<file path="config.mk">
export PLATFORM = ihp-sg13g2
export DESIGN_NAME = int_ctrl
export DESIGN_NICKNAME = d
export VERILOG_FILES = /design/src/rtl/int_ctrl_pkg.sv /design/src/rtl/int_sync.sv /design/src/rtl/int_ctrl.sv
export SDC_FILE = /design/constraint.sdc
export NUM_CORES = 1
export LEC_CHECK = 0
export BUFFER_PORTS_ARGS = -buffer_cell sg13g2_buf_2
export CAP_MARGIN = 25
export CORE_MARGIN = 20
export CORE_UTILIZATION = 36
export DETAILED_ROUTE_END_ITERATION = 8
export GPL_TIMING_DRIVEN = 1
export PLACE_DENSITY = 0.89
export SLEW_MARGIN = 10
export SYNTH_ARGS = -nofsm -noshare
export SYNTH_HDL_FRONTEND = slang
export SYNTH_SLANG_ARGS = --single-unit
</file>
<file path="constraint.sdc">
create_clock -name cpu_clk_50M -period 1 [get_ports cpu_clk_50M]
set_input_delay 0.05 -clock cpu_clk_50M [delete_from_list [all_inputs] [get_ports cpu_clk_50M]]
set_output_delay 0.05 -clock cpu_clk_50M [all_outputs]
set_load 0.03 [all_outputs]
</file>
<file path="src/rtl/int_ctrl_pkg.sv">
// int_ctrl_pkg: shared constants for the interrupt controller.
//   Exception codes seen on the CP0 exception port, the CP0 register
//   addresses that the optional timer snoops, the default interrupt line
//   count and the FSM state encodings.
//   Optional feature macro used by this block: CP0_TIMER_EN.
package int_ctrl_pkg;

  localparam int INT_NUM = 6;

  // EXC_NONE is a code that no real exception uses, so "no exception"
  // can travel on the same 5-bit bus as the real codes.
  localparam logic [4:0] EXC_INT  = 5'h00;
  localparam logic [4:0] EXC_ADEL = 5'h04;
  localparam logic [4:0] EXC_ERET = 5'h0e;
  localparam logic [4:0] EXC_NONE = 5'h1f;

  localparam logic [4:0] CP0_COUNT   = 5'd9;
  localparam logic [4:0] CP0_COMPARE = 5'd11;

  typedef enum logic {
    INT_IDLE    = 1'b0,
    INT_HANDLER = 1'b1
  } int_state_e;

endpackage

</file>
<file path="src/rtl/int_sync.sv">
// int_sync: single-bit, SYNC_STAGES-deep flip-flop synchronizer for one
//   asynchronous interrupt line.
// Ports:
//   cpu_clk_50M  in   system clock
//   cpu_rst      in   synchronous reset, active-high (clears every stage)
//   d_i          in   raw asynchronous level
//   q_o          out  level delayed by SYNC_STAGES clocks
module int_sync #(
  parameter int SYNC_STAGES = 2
) (
  input  logic cpu_clk_50M,
  input  logic cpu_rst,
  input  logic d_i,
  output logic q_o
);

  logic [SYNC_STAGES-1:0] sync_reg;

  always_ff @(posedge cpu_clk_50M) begin
    if (cpu_rst) begin
      sync_reg <= '0;
    end else begin
      sync_reg <= {sync_reg[SYNC_STAGES-2:0], d_i};
    end
  end

  assign q_o = sync_reg[SYNC_STAGES-1];

endmodule

</file>
<file path="src/rtl/int_ctrl.sv">
// int_ctrl: interrupt scheduler in front of the CP0 register block.
//   Synchronizes the device interrupt lines, masks them with Status
//   IM/IE/EXL and injects EXC_INT only on a valid, unstalled MEM-stage
//   instruction that carries no synchronous exception. One interrupt is
//   issued per handler: after a take the FSM waits for EXL to rise and
//   then fall (ERET) before it may issue again.
//   Optional macro CP0_TIMER_EN adds a COUNT/COMPARE timer whose request
//   is ORed into the highest interrupt line.
// Ports:
//   cpu_clk_50M    in   system clock
//   cpu_rst        in   synchronous reset, active-high
//   int_i          in   raw level-sensitive device interrupts
//   status_i       in   CP0 Status ([0]=IE, [1]=EXL, [15:10]=IM)
//   mem_valid_i    in   MEM stage holds a real instruction
//   mem_stall_i    in   MEM stage stalled this cycle
//   mem_exccode_i  in   synchronous exception code from MEM
//   cp0_we_i       in   CP0 write strobe (timer build only)
//   cp0_waddr_i    in   CP0 write address (timer build only)
//   cp0_wdata_i    in   CP0 write data (timer build only)
//   exccode_o      out  exception code to CP0
//   int_pending_o  out  synchronized pending vector (Cause.IP)
//   int_ack_o      out  one-hot pulse naming the line taken
//   in_handler_o   out  high while an interrupt handler is running
module int_ctrl #(
  parameter int SYNC_STAGES = 2,
  parameter int INT_NUM     = 6
) (
  input  logic               cpu_clk_50M,
  input  logic               cpu_rst,
  input  logic [INT_NUM-1:0] int_i,
  input  logic [31:0]        status_i,
  input  logic               mem_valid_i,
  input  logic               mem_stall_i,
  input  logic [4:0]         mem_exccode_i,
  input  logic               cp0_we_i,
  input  logic [4:0]         cp0_waddr_i,
  input  logic [31:0]        cp0_wdata_i,
  output logic [4:0]         exccode_o,
  output logic [INT_NUM-1:0] int_pending_o,
  output logic [INT_NUM-1:0] int_ack_o,
  output logic               in_handler_o
);
  import int_ctrl_pkg::*;

  logic [INT_NUM-1:0] sync_q;
  logic [INT_NUM-1:0] enabled;
  logic [INT_NUM-1:0] ack_prio;
  logic [INT_NUM-1:0] ack_reg, ack_next;
  logic               take;
  int_state_e         state_reg, state_next;
  logic               seen_exl_reg, seen_exl_next;

  genvar gi;
  generate
    for (gi = 0; gi < INT_NUM; gi++) begin : g_sync
      int_sync #(.SYNC_STAGES(SYNC_STAGES)) u_sync (
        .cpu_clk_50M (cpu_clk_50M),
        .cpu_rst     (cpu_rst),
        .d_i         (int_i[gi]),
        .q_o         (sync_q[gi])
      );
    end
  endgenerate

`ifdef CP0_TIMER_EN
  logic [31:0] count_reg;
  logic [31:0] compare_reg;
  logic        tick_reg;
  logic        timer_ip_reg;

  // COUNT advances at half the core clock; loading COUNT also realigns
  // the half-rate phase so the compare time is predictable from the write.
  always_ff @(posedge cpu_clk_50M) begin
    if (cpu_rst) begin
      count_reg    <= '0;
      compare_reg  <= '0;
      tick_reg     <= 1'b0;
      timer_ip_reg <= 1'b0;
    end else begin
      tick_reg <= ~tick_reg;
      if (cp0_we_i && cp0_waddr_i == CP0_COUNT) begin
        count_reg <= cp0_wdata_i;
        tick_reg  <= 1'b0;
      end else if (tick_reg) begin
        count_reg <= count_reg + 32'd1;
      end
      if (cp0_we_i && cp0_waddr_i == CP0_COMPARE) begin
        compare_reg  <= cp0_wdata_i;
        timer_ip_reg <= 1'b0;
      end else if (count_reg == compare_reg && compare_reg != 32'd0) begin
        timer_ip_reg <= 1'b1;
      end
    end
  end

  // The timer is already in this clock domain, so it bypasses the synchronizer.
  assign int_pending_o = sync_q | {timer_ip_reg, {(INT_NUM-1){1'b0}}};

  logic unused_status;
  assign unused_status = ^{status_i[31:10+INT_NUM], status_i[9:2]};
`else
  assign int_pending_o = sync_q;

  logic unused_inputs;
  assign unused_inputs = ^{cp0_we_i, cp0_waddr_i, cp0_wdata_i,
                           status_i[31:10+INT_NUM], status_i[9:2]};
`endif

  assign enabled = int_pending_o & status_i[10 +: INT_NUM];

  assign take = ~cpu_rst && (state_reg == INT_IDLE) && status_i[0] && ~status_i[1]
              && (|enabled) && mem_valid_i && ~mem_stall_i
              && (mem_exccode_i == EXC_NONE);

  // Synchronous exceptions (including ERET) always take precedence.
  always_comb begin
    exccode_o = EXC_NONE;
    if (cpu_rst) begin
      exccode_o = EXC_NONE;
    end else if (mem_exccode_i != EXC_NONE) begin
      exccode_o = mem_exccode_i;
    end else if (take) begin
      exccode_o = EXC_INT;
    end
  end

  // Highest enabled index wins: later iterations overwrite earlier ones.
  always_comb begin
    ack_prio = '0;
    for (int i = 0; i < INT_NUM; i++) begin
      if (enabled[i]) begin
        ack_prio    = '0;
        ack_prio[i] = 1'b1;
      end
    end
  end

  // The handler is considered finished only once EXL has been observed
  // high and then low again, so a take before CP0 raises EXL cannot
  // immediately bounce the FSM back to IDLE.
  always_comb begin
    state_next    = state_reg;
    seen_exl_next = seen_exl_reg;
    ack_next      = '0;
    case (state_reg)
      INT_IDLE: begin
        seen_exl_next = 1'b0;
        if (take) begin
          state_next = INT_HANDLER;
          ack_next   = ack_prio;
        end
      end
      INT_HANDLER: begin
        if (status_i[1]) begin
          seen_exl_next = 1'b1;
        end else if (seen_exl_reg) begin
          state_next    = INT_IDLE;
          seen_exl_next = 1'b0;
        end
      end
      default: begin
        state_next    = INT_IDLE;
        seen_exl_next = 1'b0;
      end
    endcase
  end

  always_ff @(posedge cpu_clk_50M) begin
    if (cpu_rst) begin
      state_reg    <= INT_IDLE;
      seen_exl_reg <= 1'b0;
      ack_reg      <= '0;
    end else begin
      state_reg    <= state_next;
      seen_exl_reg <= seen_exl_next;
      ack_reg      <= ack_next;
    end
  end

  assign int_ack_o    = ack_reg;
  assign in_handler_o = (state_reg == INT_HANDLER);

endmodule

</file>
==> run metrics, run 1 <==
top cells by area, synth=dfrbpq_1 (64%), nor2b_1 (7.7%), nor2_1 (7.6%); layout overhead on the synthesized area=46.7%; clk sinks=20; Routed WL per cell=~22 µm; count of final hold-check violations=0; worst setup margin=-0.0566 ns; Simple-Gate Fraction of Synth Area=0.268; most common cell in the netlist=dfrbpq_1; Clock Tree Buf Depth=2; via/cell ratio=around 4.8; cts bufs inserted=5; max-fanout violation count=0; max FFs per register=12; RD Place Congestion=slightly above 0.5; Avg Inst Size Synth=about 19 µm²; I/O pin cnt=~100; Compound-Gate Fraction of Synth Area=0.0356; Post-synth top cells=dfrbpq_1 (20), nor2_1 (16), nor2b_1 (13), buf_1 (7), nand3_1 (5); Peak VDD IR=3160 µV; post-synthesis xor/xnor area fraction=0; crit path DAT=1.01 ns; Tot Pwr=approximately 1.5 mW; Core Footprint=about 4000 µm²; maxcap violations=0; First-pass DRT Iterations=4; worst endpoint required time=between 0.9 and 1 ns; grt ovf=0; vias in the first global route=around 700; clock latency on the worst-skew pair=~0.19 ns; antenna violations before repair=0; Routed Antenna Nets=0; Yosys warning count=1; Crit. End Element=output pin; Top Family by Delay on Critical Path=simple AND/OR/NAND/NOR gates; Starting Density=0.389; Max Clk Rate=between 900 and 1000 MHz; Tightest Pin Transition=0.238 ns; Slew HR=0.905; DRC=0; clk_skew=about 0.0045 ns; largest net degree at the start of global routing=9; largest family of logic cells by synthesized area=simple AND/OR/NAND/NOR gates; dominant synthesized flop cell=dfrbpq_1; hpwl dp=2660 µm; critical path startpoint category=flop; Die Height=105 µm; Crit Path Class=flop to output pin; final wirelength=3490 µm; Clock H-tree levels=2; Finished Cell Area=2240 µm²; RSZ-0062 raised after global routing=yes; Buf+Inv Stages, Crit Path=1; status=finished with violations; cell count after synthesis=80; drt initial violations=30; hold_ws=between 0.01 and 0.015 ns; setup TNS=-0.217 ns; #FFs+latches synth=20; Synth Cell Area=around 1500 µm²; pwr dens=673 nW/µm²; share of cells above drive strength 1=0.359; first-pass GRT wire length=roughly 4900 µm; # Taps=0; Worst path max stage delay=about 0.20 ns; Pleak=116 nW; root buffer cell=buf_2; Final setup viols=5; port bufs=40; CP max stage cell=dfrbpq_2; worst path cell trace=a22oi_1 -> nand3_1 -> and3_2 -> nor2_2 -> buf_8; violations in the final reports=negative setup slack; largest fanout on the critical path=6; total vias in the final route=~740; FP Rows=16; post-synthesis mux area share=0; HP Class=input port to flop; Total GRT Usage=0.0435; Die Wd=approximately 110 µm; ANT cells=0; Yosys top cell by area=dfrbpq_1; TritonCTS clock tree=done; post-layout min period=roughly 1.1 ns; Slew Limit Fails=0; post-synth top area share=0.643; Placed Area=about 2000 µm²; die area=11000 µm²; Reg clk slew, reported paths=approximately 0.05 ns; Netlist cell types=17; sequential fraction of the synthesis area=0.643; fin crit share=1.06; # nets final=243
metrics by stage:
stage	cells	utilization	setup slack (ns)
after floorplan	99	-	0.190
after global placement	134	0.503	0.211
after detailed placement	134	0.503	0.149
after CTS	147	0.532	0.00943
after global routing	156	0.570	-0.120
final	156	0.570	-0.0566
cell usage in the layout, fill, tap and decap left out:
| master | n |
|---|---|
| dfrbpq_1 | 14 |
| dlygate4sd3_1 | 5 |
| buf_2 | 44 |
| nand2_1 | 3 |
| buf_8 | 2 |
| dfrbpq_2 | 6 |
| nor2b_1 | 13 |
| and3_2 | 1 |
| nand3_1 | 5 |
| a21o_1 | 1 |
| nor2_1 | 14 |
| nor4_2 | 1 |
| nand4_1 | 2 |
| tiehi | 20 |
| a21oi_1 | 1 |
| and2_1 | 1 |
| buf_1 | 14 |
| a22oi_1 | 3 |
| nand2b_1 | 3 |
| nor2_2 | 2 |
| and4_1 | 1 |
cell families after synthesis:
| family | Yosys count |
|---|---|
| AND/OR/NAND/NOR | 46 |
| flip-flops | 20 |
| buffers and inverters | 8 |
| AO/OA/AOI/OAI | 5 |
| other | 1 |
what timing repair did:
action	CTS	global route
setup buffers	8	6
endpoints found under the setup margin	5	8
cloned	0	0
pin swaps	5	8
hold buffers	0	5
endpoints found under the hold margin	0	5
gates resized for setup	4	9
power by group:
| part | internal, mW | switching [mW] |
|---|---|---|
| Sequential | 1.10 | 0.00529 |
| Clock | 0.0992 | 0.156 |
| Combinational | 0.0727 | 0.0705 |
worst paths after layout:
path | startpoint | to | slack (ns) | cells past startpoint
max | g_sync[2].u_sync.sync_reg[1] | exccode_o[1] | -0.06 | 5
min | int_i[0] | g_sync[0].u_sync.sync_reg[0] | 0.01 | 2
max reg2reg | g_sync[2].u_sync.sync_reg[1] | in_handler_o | 0.04 | 6
min reg2reg | g_sync[4].u_sync.sync_reg[0] | g_sync[4].u_sync.sync_reg[1] | 0.26 | 1
layout make-up:
| class | instances | area, µm² |
|---|---|---|
| clock buffers | 5 | 45.4 |
| fillers | 224 | 1680 |
| multi-input cells | 51 | 470 |
| flip-flops and latches | 20 | 991 |
| tie cells | 20 | 145 |
| repair buffers | 60 | 584 |
routing by layer:
layer   GRT usage  part of all wire  vias to the layer above  routed length [µm]
Metal1          -                 -                      405                   -
Metal5          0                 0                        -                   0
Metal2      0.119              0.56                      316                1950
Metal4    0.00405             0.051                        0                 178
Metal3     0.0594              0.39                       23                1360
No activity file was read; power rests on OpenSTA's default activity.
==> run 2: changes to the inputs <==
- CELL_PAD_IN_SITES_DETAIL_PLACEMENT: not set -> 0
- CELL_PAD_IN_SITES_GLOBAL_PLACEMENT: not set -> 1
- CORE_UTILIZATION: 36 -> 25
- PLACE_DENSITY: 0.89 -> 0.88
==> run metrics, run 2 (same netlist as run 1, synthesis figures left out) <==
first-pass GRT wire length=4610 µm (-5.5%); most common cell after layout, fill and taps aside=buf_2; sw frac=0.149 (-0.00529); Die Height=118 µm (+12%); Total GRT Usage=0.0315 (-0.0119); Clock H-tree levels=2 (unchanged); P_int=1.36 mW (+6.6%); maxcap violations=0 (unchanged); Max Clk Rate=963 MHz (+1.7%); NetSw=0.237 mW (+2.3%); clk_skew=0.00744 ns (+0.00295 ns); RD Place Congestion=0.514 (-0.71%); # nets final=230 (-5.3%); post-layout min period=1.04 ns (-0.0181 ns); fin crit share=1.04 (-0.0181); start point of the critical path=g_sync[2].u_sync.sync_reg[1]; port bufs=40 (unchanged); Top Family by Delay on Critical Path=simple AND/OR/NAND/NOR gates; violations in the final reports=negative setup slack; Peak VDD IR=3910 µV (+24%); hpwl dp=2700 µm (+1.4%); worst path cell trace=a22oi_1 -> nand3_1 -> and3_2 -> nor2_2 -> buf_8; Worst path max stage delay=0.19 ns (about the same); cts bufs inserted=5 (unchanged); grt ovf=0 (unchanged); most frequent cells in the layout=buf_2 (35), tiehi (20), dfrbpq_1 (16), nor2b_1 (13), nor2_1 (11); layout overhead on the synthesized area=42.5%; ANT cells=0 (unchanged); Pleak=222 nW (+92%); Routed Antenna Nets=0 (unchanged); drt initial violations=22 (-27%); setup TNS=-0.0389 ns (+0.178 ns); Clock Tree Buf Depth=2 (unchanged); Starting Density=0.273 (-0.116); antenna violations before repair=0 (unchanged); Finished Cell Area=2170 µm² (-2.8%); count of final hold-check violations=0 (unchanged); Tightest Pin Transition=0.212 ns (-0.0265 ns); Placed Area=1970 µm² (-0.37%); dpl ws=0.123 ns (-0.0256 ns); FP Rows=19 (+3); hold_ws=0.0159 ns (+0.00405 ns); Final setup viols=2 (-3); CP max stage cell=dfrbpq_2; Slew HR=0.915 (+0.0106); Seq pwr share=0.697 (-0.038); Crit Path Class=flop to output pin; status=finished with violations; Metal4 WL=43 µm (-76%); RSZ-0062 raised after global routing=yes; crit path DAT=0.99 ns (-0.02 ns); Placed Cells=133 (-0.75%); # Taps=0 (unchanged); Metal3 WL=1400 µm (+2.7%); I/O pin cnt=103 (unchanged); worst setup path endpoint=exccode_o[4]; r2r startpoint=g_sync[2].u_sync.sync_reg[1]; share of cells above drive strength 1=0.392 (+0.0326); First-pass DRT Iterations=4 (unchanged); Crit. End Element=output pin; Tot Pwr=1.59 mW (+5.9%); worst setup margin=-0.0385 ns (+0.0181 ns); worst endpoint required time=0.95 ns (about the same); max-fanout violation count=0 (unchanged); Core Footprint=5580 µm² (+43%); clock latency on the worst-skew pair=0.18 ns (about the same); non-filler cells, final=143 (-8.3%); Die Wd=118 µm (+12%); clk sinks=20 (unchanged); via/cell ratio=4.76 (-0.29%); vias in the first global route=679 (-5.6%); DRC=0 (unchanged); Clk network pwr share=0.218 (+0.048); HP Class=input port to flop; Routed WL per cell=23.1 µm (+3.3%); TritonCTS clock tree=done; filler cell count=368 (+64%); pwr dens=734 nW/µm² (+9.0%); Slew Limit Fails=0 (unchanged); DRT Metal2 WL=1860 µm (-4.5%); Comb pwr share=0.085 (-0.010); root buffer cell=buf_4; max FFs per register=12 (unchanged); post-layout utilization of the core=0.389 (-0.181); R2R Path End=in_handler_o; critical path depth=5 (unchanged); largest net degree at the start of global routing=9 (unchanged); R2R Setup Slk=0.10 ns (+0.06 ns); worst reg2reg path depth=5 (-1); final wirelength=3300 µm (-5.3%); total vias in the final route=680 (-8.6%); critical path startpoint category=flop; Buf+Inv Stages, Crit Path=1 (unchanged); largest fanout on the critical path=6 (unchanged); die area=13900 µm² (+26%); Reg clk slew, reported paths=0.04 ns (about the same)
## run 2: changes by cell type in the layout (fill, tap and decap cells not counted), sizes merged
cell         delta
buf             -8
dlygate4sd3     -5
## run 2: metal layers
metal,vias to the layer above,share of wire,track usage
Metal5,-,0,0
Metal4,0,0.013,0
Metal3,10,0.42,0.0496
Metal2,289,0.56,0.0805
Metal1,381,-,-
## run 2: worst reg2reg max path, stage delays in order (launching register included)
cell	delay (ns)
dfrbpq_2	0.19
a22oi_1	0.12
nand3_1	0.12
and3_2	0.17
buf_1	0.09
a21o_1	0.10
## run 2: final cells by class
type                            instances  area [µm²]  share of cell area
Multi-Input combinational cell         51         481               0.221
Sequential cell                        20         987               0.454
Timing Repair Buffer                   47         486               0.224
Clock buffer                            5        72.6              0.0334
Tie cell                               20         145              0.0668
## run 2: worst min-delay path by stage
stage	cells past startpoint	endpoint	slack [ns]	startpoint
final	2	g_sync[0].u_sync.sync_reg[0]	0.02	int_i[0]
after global routing	2	g_sync[0].u_sync.sync_reg[0]	0.006	int_i[0]
after CTS	2	g_sync[0].u_sync.sync_reg[0]	0.01	int_i[0]
after detailed placement	2	g_sync[5].u_sync.sync_reg[0]	0.21	int_i[5]
after global placement	2	g_sync[4].u_sync.sync_reg[0]	0.21	int_i[4]
after floorplan	1	seen_exl_reg	0.14	status_i[1]
## run 2: timing repair
item | CTS | global route
endpoints found under the setup margin | 5 | 5
setup buffers | 2 | 3
resized for setup | 2 | 17
pin swaps | 5 | 7
hold buffers | 0 | 0
## run 2: power groups by stage
stage	clock network (mW)	registers, mW	logic, mW
6_report	0.347	1.11	0.135
4_1_cts	0.358	1.11	0.113
2_1_floorplan	0	1.12	0.0648
5_1_grt	0.382	1.11	0.145
3_3_place_gp	0	1.12	0.108
3_5_place_dp	0	1.12	0.112
==> run 3: changes to the inputs <==
- CORE_ASPECT_RATIO: not set -> 0.9
==> run metrics, run 3 (same netlist as run 1, synthesis figures left out) <==
status=finished, final reports clean; Slew Limit Fails=0 (unchanged); Reg clk slew, reported paths=0.04 ns (about the same); clock latency on the worst-skew pair=0.18 ns (about the same); root buffer cell=buf_4; clk sinks=20 (unchanged); Max Clk Rate=1010 MHz (+5.1%); clk_skew=0.00221 ns (-0.00523 ns); die area=14000 µm² (about the same); Metal4 WL=115 µm (+170%); DRT Metal2 WL=2260 µm (+22%); R2R Setup Slk=0.11 ns (about the same); Crit. End Element=output pin; cts bufs inserted=5 (unchanged); RSZ-0062 raised after global routing=yes; HP Class=input port to flop; Tightest Pin Transition=0.192 ns (-0.0196 ns); DRC=0 (unchanged); setup TNS=0 ns (+0.0389 ns); worst endpoint required time=0.95 ns (about the same); Tot Pwr=1.58 mW (-0.66%); Clock H-tree levels=2 (unchanged); Die Height=114 µm (-3.4%); critical path startpoint category=flop; most frequent cells in the layout=buf_2 (35), tiehi (20), dfrbpq_1 (15), nor2b_1 (13), nor2_1 (11); layout overhead on the synthesized area=42.6% (about the same); port bufs=40 (unchanged); grt ovf=0 (unchanged); count of hold-fix buffers inserted at cts=0 (unchanged); worst path cell trace=nor4_2 -> and3_2 -> nor2_2 -> buf_8; worst setup margin=0.0123 ns (+0.0508 ns); Core Footprint=5580 µm² (unchanged); ANT cells=0 (unchanged); hpwl dp=2800 µm (+3.9%); max-fanout violation count=0 (unchanged); largest net degree at the start of global routing=9 (unchanged); Top Metal Used=Metal4; Final setup viols=0 (-2); Slew HR=0.923 (+0.00783); post-layout min period=0.988 ns (-0.0508 ns); drt initial violations=31 (+41%); # Taps=0 (unchanged); Peak VDD IR=5110 µV (+31%); non-filler cells, final=143 (unchanged); most common cell after layout, fill and taps aside=buf_2; vias in the first global route=680 (+0.15%); I/O pin cnt=103 (unchanged); Finished Cell Area=2170 µm² (about the same); max FFs per register=12 (unchanged); # nets final=230 (unchanged); Routed Antenna Nets=0 (unchanged); via/cell ratio=4.54 (-4.6%); dpl ws=0.138 ns (+0.0145 ns); crit path DAT=0.94 ns (-0.05 ns); Metal3 WL=945 µm (-33%); First-pass DRT Iterations=4 (unchanged); Crit Path Class=flop to output pin; total vias in the final route=649 (-4.6%); maxcap violations=0 (unchanged); RD Place Congestion=0.506 (-1.6%); FP Rows=18 (-1); final wirelength=3320 µm (+0.51%); post-layout utilization of the core=0.389 (about the same); Worst path max stage delay=0.25 ns (+0.06 ns); Routed WL per cell=23.2 µm (+0.51%); share of cells above drive strength 1=0.399 (+0.00699); antenna violations before repair=0 (unchanged); count of final hold-check violations=0 (unchanged); first-pass GRT wire length=4820 µm (+4.7%); Placed Area=1970 µm² (+0.37%); Starting Density=0.273 (unchanged); Placed Cells=134 (+0.75%); Die Wd=122 µm (+3.6%); CP max stage cell=and3_2; fin crit share=0.988 (-0.0508); Total GRT Usage=0.0345 (+0.00293); Clock Tree Buf Depth=2 (unchanged); pwr dens=728 nW/µm² (-0.74%); Pleak=224 nW (+1.1%); hold_ws=0.0153 ns (-0.000592 ns); largest fanout on the critical path=6 (unchanged); TritonCTS clock tree=done
## run 3: cell type report
class	count	area [µm²]
fill	351	3410
timing repair buffer	47	486
tie	20	145
sequential	20	989
multi-input combinational	51	481
clock buffer	5	72.6
## run 3: timing repair
item | CTS | global route
setup buffers | 4 | 0
setup endpoints to repair | 5 | 5
resized for setup | 14 | 6
pin swaps | 6 | 4
endpoints found under the hold margin | 0 | 0
## run 3: power breakdown
part | switching [mW] | internal, mW
combinational | 0.0678 | 0.0683
clock | 0.153 | 0.183
sequential | 0.00490 | 1.11
total | 0.225 | 1.36
## run 3: path summary, 6_finish.rpt
path	endpoint	depth (start not counted)	from
worst max-delay path	exccode_o[2]	4	in_handler_o
worst min-delay path	g_sync[0].u_sync.sync_reg[0]	2	int_i[0]
worst max register to register	int_ack_o[0]	4	in_handler_o
worst min register to register	g_sync[2].u_sync.sync_reg[1]	1	g_sync[2].u_sync.sync_reg[0]
## run 3: routing by layer
metal / track usage / up-vias
Metal3: 0.0421 / 25
Metal1: - / 379
Metal2: 0.103 / 245
Metal5: 0 / -
Metal4: 0 / 0
## run 3: critical path: cells and delay by family, from the launching register on
| kind | cells | cell delay, ns |
|---|---|---|
| flops | 1 | 0.21 |
| buf+inv | 1 | 0.09 |
| simple gates | 3 | 0.46 |
